**src/rtl/mult_pkg.sv**
```systemverilog
// Shared definitions for the shift-add multiplier: FSM states, ALU select codes, iteration count.
// The signed fix-up states exist only when ALU_MULT_SIGNED_EN is defined.
package mult_pkg;

    localparam int MULT_ITER = 32;

    localparam logic [2:0] ALU_ADD = 3'b000;
    localparam logic [2:0] ALU_XOR = 3'b001;
    localparam logic [2:0] ALU_SUB = 3'b010;
    localparam logic [2:0] ALU_MUL = 3'b011;
    localparam logic [2:0] ALU_SLT = 3'b100;
    localparam logic [2:0] ALU_NOR = 3'b101;
    localparam logic [2:0] ALU_AND = 3'b110;
    localparam logic [2:0] ALU_OR  = 3'b111;

    typedef enum logic [2:0] {
        ST_IDLE   = 3'd0,
        ST_RUN    = 3'd1,
        ST_DONE   = 3'd2
`ifdef ALU_MULT_SIGNED_EN
        ,
        ST_SGN_A  = 3'd3,
        ST_SGN_B  = 3'd4,
        ST_NEG_LO = 3'd5,
        ST_NEG_HI = 3'd6,
        ST_INC_HI = 3'd7
`endif
    } state_e;

    // The ALU does not export its carry, so it is rebuilt from the operand and sum MSBs.
    function automatic logic add_carry(input logic a_msb, input logic b_msb, input logic sum_msb);
        return (a_msb & b_msb) | ((a_msb | b_msb) & ~sum_msb);
    endfunction

endpackage

```
**src/rtl/alu_mult_seq.sv**
```systemverilog
// Multi-cycle shift-add multiplier that borrows the execute-stage ALU through the alu_* ports.
// Define ALU_MULT_SIGNED_EN to add the signed (MULT) magnitude/negate fix-up states.
module alu_mult_seq
    import mult_pkg::*;
#(
    parameter int WIDTH = 32,
    parameter int CNT_W = 6
) (
    input  logic             clk,
    input  logic             rst_n,
    input  logic             start,
    input  logic [WIDTH-1:0] op_a,
    input  logic [WIDTH-1:0] op_b,
    input  logic             mult_signed,
    output logic             busy,
    output logic             done,
    output logic [WIDTH-1:0] hi,
    output logic [WIDTH-1:0] lo,
    output logic [WIDTH-1:0] alu_a,
    output logic [WIDTH-1:0] alu_b,
    output logic [2:0]       alu_sel,
    input  logic [WIDTH-1:0] alu_out
);

    state_e             state_q, state_d;
    logic [WIDTH-1:0]   mcand_q, mcand_d;
    logic [WIDTH-1:0]   hi_q, hi_d;
    logic [WIDTH-1:0]   lo_q, lo_d;
    logic [CNT_W-1:0]   cnt_q, cnt_d;
    logic [WIDTH-1:0]   sum;
    logic               carry;
`ifdef ALU_MULT_SIGNED_EN
    logic               sgn_q, sgn_d;
    logic               neg_q, neg_d;
`else
    logic               unused_mult_signed;
    assign unused_mult_signed = mult_signed;
`endif

    // NOTE: every signal written here gets a default first, so no path can infer a latch.
    always_comb begin
        state_d = state_q;
        mcand_d = mcand_q;
        hi_d    = hi_q;
        lo_d    = lo_q;
        cnt_d   = cnt_q;
        alu_a   = '0;
        alu_b   = '0;
        alu_sel = ALU_ADD;
        sum     = hi_q;
        carry   = 1'b0;
`ifdef ALU_MULT_SIGNED_EN
        sgn_d   = sgn_q;
        neg_d   = neg_q;
`endif

        case (state_q)
            ST_IDLE, ST_DONE: begin
                state_d = ST_IDLE;
                if (start) begin
                    mcand_d = op_a;
                    lo_d    = op_b;
                    hi_d    = '0;
                    cnt_d   = '0;
                    state_d = ST_RUN;
`ifdef ALU_MULT_SIGNED_EN
                    sgn_d   = mult_signed;
                    neg_d   = mult_signed & (op_a[WIDTH-1] ^ op_b[WIDTH-1]);
                    if (mult_signed) state_d = ST_SGN_A;
`endif
                end
            end

            ST_RUN: begin
                alu_a = hi_q;
                alu_b = mcand_q;
                if (lo_q[0]) begin
                    sum   = alu_out;
                    carry = add_carry(hi_q[WIDTH-1], mcand_q[WIDTH-1], alu_out[WIDTH-1]);
                end
                hi_d  = {carry, sum[WIDTH-1:1]};
                lo_d  = {sum[0], lo_q[WIDTH-1:1]};
                cnt_d = cnt_q + CNT_W'(1);
                if (cnt_q == CNT_W'(MULT_ITER - 1)) begin
                    state_d = ST_DONE;
`ifdef ALU_MULT_SIGNED_EN
                    if (sgn_q) state_d = ST_NEG_LO;
`endif
                end
            end

`ifdef ALU_MULT_SIGNED_EN
            // Operands are reduced to magnitudes; 0x80000000 negates to itself = 2^31 unsigned.
            ST_SGN_A: begin
                alu_sel = ALU_SUB;
                alu_b   = mcand_q;
                if (mcand_q[WIDTH-1]) mcand_d = alu_out;
                state_d = ST_SGN_B;
            end

            ST_SGN_B: begin
                alu_sel = ALU_SUB;
                alu_b   = lo_q;
                if (lo_q[WIDTH-1]) lo_d = alu_out;
                state_d = ST_RUN;
            end

            // 64-bit negate as ~{hi,lo}+1: lo = 0-lo, hi = ~hi, then carry into hi when lo wrapped to 0.
            ST_NEG_LO: begin
                alu_sel = ALU_SUB;
                alu_b   = lo_q;
                if (neg_q) lo_d = alu_out;
                state_d = ST_NEG_HI;
            end

            ST_NEG_HI: begin
                alu_sel = ALU_NOR;
                alu_a   = hi_q;
                alu_b   = hi_q;
                if (neg_q) hi_d = alu_out;
                state_d = ST_INC_HI;
            end

            ST_INC_HI: begin
                alu_sel = ALU_ADD;
                alu_a   = hi_q;
                alu_b   = WIDTH'(1);
                if (neg_q && (lo_q == '0)) hi_d = alu_out;
                state_d = ST_DONE;
            end
`endif

            default: state_d = ST_IDLE;
        endcase
    end

    // NOTE: state registers use non-blocking assignments so all updates see pre-edge values.
    always_ff @(posedge clk or negedge rst_n) begin
        if (!rst_n) begin
            state_q <= ST_IDLE;
            mcand_q <= '0;
            hi_q    <= '0;
            lo_q    <= '0;
            cnt_q   <= '0;
`ifdef ALU_MULT_SIGNED_EN
            sgn_q   <= 1'b0;
            neg_q   <= 1'b0;
`endif
        end else begin
            state_q <= state_d;
            mcand_q <= mcand_d;
            hi_q    <= hi_d;
            lo_q    <= lo_d;
            cnt_q   <= cnt_d;
`ifdef ALU_MULT_SIGNED_EN
            sgn_q   <= sgn_d;
            neg_q   <= neg_d;
`endif
        end
    end

    assign busy = !(state_q inside {ST_IDLE, ST_DONE});
    assign done = (state_q == ST_DONE);
    assign hi   = hi_q;
    assign lo   = lo_q;

endmodule

```
**config.mk**
```make
export PLATFORM = ihp-sg13g2
export DESIGN_NAME = alu_mult_seq
export DESIGN_NICKNAME = d
export VERILOG_FILES = /design/src/rtl/mult_pkg.sv /design/src/rtl/alu_mult_seq.sv
export SDC_FILE = /design/constraint.sdc
export NUM_CORES = 1
export LEC_CHECK = 0
export BUFFER_PORTS_ARGS = -buffer_cell sg13g2_buf_2
export CELL_PAD_IN_SITES_DETAIL_PLACEMENT = 1
export CELL_PAD_IN_SITES_GLOBAL_PLACEMENT = 2
export CORE_MARGIN = 20
export CORE_UTILIZATION = 35
export CTS_BUF_LIST = sg13g2_buf_4
export DETAILED_ROUTE_END_ITERATION = 12
export GPL_ROUTABILITY_DRIVEN = 1
export GPL_TIMING_DRIVEN = 0
export PLACE_DENSITY = 0.95
export SLEW_MARGIN = 40
export SYNTH_ARGS = -nofsm -noshare
export SYNTH_HDL_FRONTEND = slang
export SYNTH_SLANG_ARGS = --single-unit
```
**constraint.sdc**
```tcl
create_clock -name clk -period 1.4 [get_ports clk]
set_input_delay 0.07 -clock clk [delete_from_list [all_inputs] [get_ports clk]]
set_output_delay 0.07 -clock clk [all_outputs]
set_load 0.01 [all_outputs]
```
* Yosys cells after proc, flatten, opt, wreduce, memory -nomap -nowiden
Index checks and enable logic that the tools add are counted.
Operators by class: $add $sub $neg 1, equality and inequality tests 5, muxes and demuxes 13, bitwise operators 5, reductions and logical operators 7
Operators by type and width (number):
- $mux 32 | 5
- $pmux 32 s2 | 2
- $pmux 6 s2 | 1
- $add 6x1->6 const B | 1
- $eq 6x5->1 const B | 1
- $mux 6 | 1
- $pmux 3 s2 | 1
- $ne 2x2->1 const B | 2
- $reduce_and 2->1 | 2
- $reduce_bool 2->1 | 2
- $eq 3x1->1 const B | 1
- $eq 3x2->1 const B | 1
- $logic_not 3->1 | 1
- $mux 3 | 1
- $and 1x1->1 | 2
- $mux 1 | 2
- $or 1x1->1 | 2
- $reduce_or 2->1 | 1
- $logic_not 1->1 | 1
- $not 1->1 | 1
Storage, ports and cells: register bits 105, input port bits 100, word-level logic and storage cells 36

* Longest topological paths before layout
Gate-level depths: netlist (run 1).
depth in word-level cells 5, depth in mapped cells 6, gate-level depth less buffers 3

* Worst setup path after synthesis (run 1)
OpenSTA, ideal clock, no wires.
path type register to register, start register state_q[0], end register lo_q[10], in the netlist lo[10], data arrival time 0.783 ns, setup slack 0.495 ns, stages on the path, launching flop included 6, path buffers 2, clock period less this slack 0.905 ns, path through dfrbpq_1 nand2b_1 buf_2 buf_4 mux2_1 mux2_1
Between the ends: word-level cells in the longest chain between the ends 4, elaborated cells between the ends (all ways) 8, classes of those cells eq/ne: 3; mux: 1; reduce/logical: 4
RTL lines:
- start: declaration | RTL line alu_mult_seq.sv:25 | state_e state_q, state_d;
- start signal: assignment | RTL line alu_mult_seq.sv:150 | state_q <= state_d;
- $eq 3x2->1 / $logic_not 3->1 (equally long branches) | RTL line alu_mult_seq.sv:57 | case (state_q)
- $reduce_or 2->1 | RTL line alu_mult_seq.sv:57
- $ne 2x2->1 (no source line) / $reduce_bool 2->1 (equally long branches)
- $reduce_and 2->1 (no source line)
- end signal: assignment | RTL line alu_mult_seq.sv:153 | lo_q <= lo_d;
- end: declaration | RTL line alu_mult_seq.sv:28 | logic [WIDTH-1:0] lo_q, lo_d;
Several ways; a longest one is shown, not always the timed one. A chain may end at the register's enable or synchronous reset.

* Worst setup path in the final report (run 1)
start register state_q[0], end register hi_q[10], in the netlist hi[10]
Between the ends: word-level cells in the longest chain between the ends 4, elaborated cells between the ends (all ways) 8, classes of those cells eq/ne: 3; mux: 1; reduce/logical: 4
RTL lines:
- $eq 3x2->1 / $logic_not 3->1 (equally long branches) | RTL line alu_mult_seq.sv:57
- $reduce_or 2->1 | RTL line alu_mult_seq.sv:57
- $ne 2x2->1 (no source line) / $reduce_bool 2->1 (equally long branches)
- $reduce_and 2->1 (no source line)
- end signal: assignment | RTL line alu_mult_seq.sv:152 | hi_q <= hi_d;
- end: declaration | RTL line alu_mult_seq.sv:27 | logic [WIDTH-1:0] hi_q, hi_d;
Several ways; a longest one is shown, not always the timed one.

==> flow_summary.ini, run 1 <==
[die]
die_area_um2 = 41560
tap-cell-count = 0
initial_core_util = 0.3616
die_w_um = 203.9
num_rows = 42
fp.coreArea_um2 = 25990
io-pin-count = 233
fp.dieH_um = 203.9

[sta]
worst_slack_ns = 0.07089
clock_skew_ns = 0.006229
period_minus_slack_ns = 1.329
setup_viol = 0
fin_crit_sh = 0.9494
max_freq_mhz = 752.4
drv_fanout = 1
drv_slew = 0
tightestPinTransition_ns = 0.2806
fin_setup_tns_ns = 0
slew_headroom = 0.8881
hold_viol_final = 0

[clocking]
cts_num_sinks = 104
htreeDepth = 4
insertion_delay_ns = 0.31
cts_buffers = 17
cts_tree = done
clk_pin_slew_ns = 0.06
clock_path_buffers = 2
cts_root_buf = buf_4

[final_layout]
area_growth_pct = 42.50
fin_nets = 939
final_cells = 845
final_common_cell = buf_2
antennaDiodeCount = 0
final_cell_mix = buf_2, dfrbpq_1, mux2_1
fill_cells = 1739
drive_gt1_frac = 0.3444

[hold_path]
hold_end = lo[29]
min_path_type = primary input to flop
hp-start = op_b[29]
hold_path_depth = 3

[grt]
grt_usage = 0.09107
globalRouteOverflowTotal = 0
antenna_found_initial = 0
grt_pass1_wl_mm = 42.68
grt_pass1_vias = 5345
grt_max_degree = 17

[logic_synthesis]
synthCells = 470
yosysTopAreaCell = dfrbpq_1
synth_area_leaders = dfrbpq_1, mux2_1, and2_1, nand3_1, o21ai_1
synth_top_area_share = 0.5422
ys.warnings.count = 1
synth_cell_types = 22
syn-cell-area_um2 = 9397
avgSynthCellArea_um2 = 19.99
synth_seq_area_share = 0.5422
synth-seq-cells = 104

[critical_path]
reg2regPathDepth = 8
reg2reg_to = hi[10]
cp_max_fo = 8
path_cells = nand2b_1, buf_2, buf_4, buf_1, buf_2, buf_1, nand3_1, o21ai_1
critical-path-top-delay-family = buffers and inverters
slowest_stage = dfrbpq_2
worstSetupPathType = flop to flop
r2r_setup_slack_ns = 0.07
critical_path_arrival_ns = 1.49
cp-start-kind = flop
cp.required_ns = 1.56
r2r_start = state_q[0]
endpoint_kind = flop
path_buf_inv = 5
max_stage_delay_ns = 0.20

[outcome]
status = finished, violations left
violations = max-fanout violations

[power_and_ir_drop]
power_density_nw_per_um2 = 994.9
power_mw = 13.32
leakage_nw = 806.4
peakVddDrop_v = 0.007685

[detailed_routing]
via_per_inst = 5.747
vias = 4856
post_drt_wl_per_cell_um = 34.00
drc = 0
wirelength_mm = 28.73
dr.first_iter.drc_count = 253
drtPass1Iterations = 4
ant_nets = 0

[place]
hpwl_mm = 21.76
pre_cts_slack_ns = -0.1491
placed_cells_incl_taps = 753
gp_congestion = 0.6102
numPortBuffers = 228

[job]
cap_violations = 0
==> per-layer routing <==
| layer | track usage | wire length, µm |
|---|---|---|
| Metal2 | 0.2364 | 15950 |
| Metal3 | 0.1384 | 12210 |
| Metal4 | 0.0005294 | 536 |
| Metal5 | 0 | 27 |
==> kinds of logic (layout without fill, tap and decap cells) <==
group / count (synthesis) / count (layout) / synth area share
AOI/OAI and AO/OA: 71 / 71 / 0.07009
buffers and inverters: 46 / 419 / 0.04827
DFF: 104 / 104 / 0.5422
muxes: 101 / 101 / 0.1952
other: 1 / 3 / 0.0007723
and+or+nand+nor: 147 / 147 / 0.1435
==> stage by stage <==
stage	area (µm²)	util	hold WS, ns
floorplan	9411	-	0.1670
global placement	11480	0.4418	0.2588
detailed placement	11860	0.4566	0.2612
CTS	13280	0.5109	0.02046
global route	13390	0.5153	0.002802
finish	13390	0.5153	0.03950
==> cell type report <==
type / instances / area, µm² / area share
Clock inverter: 8 / 43.55 / 0.003252
Tie cell: 3 / 21.77 / 0.001626
Multi-Input combinational cell: 319 / 3845 / 0.2871
Timing Repair Buffer: 349 / 3654 / 0.2729
Buffer: 42 / 466.3 / 0.03482
Sequential cell: 104 / 5097 / 0.3806
Inverter: 3 / 16.33 / 0.001220
Clock buffer: 17 / 246.8 / 0.01843
==> flip-flops by register name (all words and copies together) (netlist names) <==
name and count:
state_q 2, cnt_q 6, mcand_q 32, lo 32, hi 32
==> power by group <==
part / switching, mW / internal [mW]
sequential: 0.685 / 5.91
combinational: 2.52 / 3.07
clock: 0.665 / 0.462
total: 3.87 / 9.45
==> worst reg2reg max path: cells and delay by family (launching register included) <==
kind | cells | stage delay (ns)
buffers and inverters | 5 | 0.68
AOI/OAI and AO/OA | 1 | 0.08
and+or+nand+nor | 2 | 0.22
DFF | 1 | 0.20
==> synthesized netlist by cell type <==
cell type  instances
dfrbpq_1         104
nand2_1            2
or3_1              1
nand2b_1           2
o21ai_1           35
inv_1              3
nor2b_1           34
mux2_2             1
buf_4             11
buf_2             16
tielo              1
mux2_1           100
a21o_1             4
nand3_1           35
buf_1             15
nor4_2             1
nand4_1            1
or2_1              1
and2_1            66
nor3_1             4
buf_8              1
a21oi_1           32
==> how the worst max path moves through the flow <==
stage / from / end / slack (ns) / depth (start not counted)
after floorplan: state_q[0] / lo[10] / 0.50 / 5
after global placement: rst_n / lo[20] / -0.22 / 1
after detailed placement: state_q[0] / alu_a[22] / -0.15 / 8
after CTS: state_q[0] / alu_b[13] / 0.002 / 7
after global routing: state_q[0] / hi[10] / -0.09 / 8
final: state_q[0] / hi[10] / 0.07 / 8
==> repair_timing <==
item                                    4_1_cts  5_1_grt
setup buffers                                 2        2
hold buffers                                 63        0
gates resized for setup                      19       16
endpoints found under the setup margin       73       75
hold endpoints to repair                     64        0
Power figures use the tool's default switching activity.
==> run 2, diff against run 1 <==
Settings changed: CORE_MARGIN 20 to 25.
==> run 2 against run 1 <==
The run still ends with max-fanout violations unresolved. Clock skew about the same. Combinational power up 3%. Non-clock buffer count up 5. First-iteration DRC count down 17%. Wire length up 5.8%. Fmax up 3.0%. Sequential share of layout area down 0.12 points. Clock power about the same. Largest power group unchanged. Highest routed layer is now Metal4.
==> flow_summary.ini, run 2 (synthesized netlist as in run 1, its figures left out) <==
[power_and_ir_drop]
peakVddDrop_v = 0.01150
leakage_nw = 810.4
power_density_nw_per_um2 = 1004

[final_layout]
antennaDiodeCount = 0
fin_nets = 944
drive_gt1_frac = 0.3435
fin_area_um2 = 13430
final_cells = 850
final_common_cell = buf_2
final_cell_mix = buf_2, dfrbpq_1, mux2_1
area_growth_pct = 42.96

[die]
num_rows = 42
die_area_um2 = 45730
fp.coreArea_um2 = 25910
io-pin-count = 233
fp.dieH_um = 213.9
die_w_um = 213.9
tap-cell-count = 0
initial_core_util = 0.3627

[critical_path]
critical_path_arrival_ns = 1.46
worstSetupPathType = flop to flop
cp_max_fo = 8
critical-path-top-delay-family = buffers and inverters
path_buf_inv = 6
endpoint_kind = flop
cpMostUsedCell = buf_2
max_stage_delay_ns = 0.20
slowest_stage = dfrbpq_2
cp.required_ns = 1.57
cp-start-kind = flop
path_cells = buf_1, nand2b_1, buf_2, buf_4, buf_2, buf_2, buf_1, nand3_1, o21ai_1

[place]
numPortBuffers = 228
placed_cells_incl_taps = 753
pre_cts_slack_ns = -0.07462
gp_congestion = 0.5972
postPlaceCellArea_um2 = 11860
hpwl_mm = 22.94

[clocking]
cts_tree = done
htreeDepth = 4
cts_root_buf = buf_4
clk_pin_slew_ns = 0.05
insertion_delay_ns = 0.30
cts_num_sinks = 104
cts_buffers = 17
clock_path_buffers = 2

[grt]
grt_max_degree = 17
globalRouteOverflowTotal = 0
antenna_found_initial = 0
grt_pass1_vias = 5412
grt_pass1_wl_mm = 44.25
grt_usage = 0.08732

[detailed_routing]
ant_nets = 0
metal3_length_mm = 12.74
via_per_inst = 5.756
route.metal4.wl_um = 362
drc = 0
metal2_length_mm = 17.30
wirelength_mm = 30.40
vias = 4893
drtPass1Iterations = 4
post_drt_wl_per_cell_um = 35.76
dr.first_iter.drc_count = 209

[sta]
drv_slew = 0
worst_slack_ns = 0.1098
clock_skew_ns = 0.005878
period_minus_slack_ns = 1.290
drv_fanout = 1
tightestPinTransition_ns = 0.2986
fin_crit_sh = 0.9216
hold_viol_final = 0
max_freq_mhz = 775.1
setup_viol = 0
slew_headroom = 0.8809

[outcome]
violations = max-fanout violations
status = finished, violations left

[hold_path]
min_path_type = primary input to flop

[job]
cap_violations = 0
==> run 2: cell count changes in the layout (fill, tap and decap cells not counted) <==
cell,change
and2_1,-1
and2_2,+1
buf_1,+6
buf_2,-1
buf_8,+1
dlygate4sd3_1,-1
==> run 2: metal layers <==
metal	part of all wire	global-route usage	up-vias
Metal5	0	0	-
Metal4	0.012	0.0009641	0
Metal3	0.42	0.1314	54
Metal2	0.57	0.2273	2387
Metal1	-	-	2452
==> run 2: timing repair <==
action,4_1_cts,5_1_grt
hold buffers,62,0
endpoints found under the setup margin,65,79
resized for setup,16,20
endpoints found under the hold margin,62,0
setup buffers,2,7
==> run 2: per-stage QoR <==
step / power (mW) / setup TNS, ns / util / hold slack, ns
detailed placement: 11.97 / -1.210 / 0.4579 / 0.2606
finish: 13.49 / 0 / 0.5185 / 0.03228
CTS: 13.33 / 0 / 0.5116 / 0.004423
global route: 14.24 / -0.005714 / 0.5185 / 0.004865
global placement: 11.63 / -20.44 / 0.4431 / 0.2587
floorplan: 9.420 / 0 / - / 0.1670
==> run 2: layout make-up <==
cell class	count	area, µm²
tie cells	3	21.77
plain buffers	43	479.0
repair buffers	353	3683
inverters	3	16.33
fillers	1700	12480
flip-flops and latches	104	5097
clock inverters	8	43.55
clock buffers	17	246.8
multi-input cells	319	3847
==> run 2: path summary, 6_finish.rpt <==
path,end,start,slack [ns],cells past startpoint
worst max-delay path,hi[17],state_q[0],0.11,9
worst min-delay path,hi[17],alu_out[18],0.03,3
worst max register to register,hi[17],state_q[0],0.11,9
worst min register to register,state_q[1],cnt_q[5],0.31,1
max in group asynchronous,lo[21],rst_n,0.50,5
min in group asynchronous,mcand_q[8],rst_n,0.34,3
==> run 2: tightest hold or removal path: stages <==
cell     delay, ns
buf_2         0.06
a21oi_1       0.10
o21ai_1       0.07
==> run 2: power by group <==
part | switching, mW | total, mW | internal (mW)
clock | 0.678 | 1.14 | 0.462
sequential | 0.679 | 6.59 | 5.91
combinational | 2.64 | 5.75 | 3.11
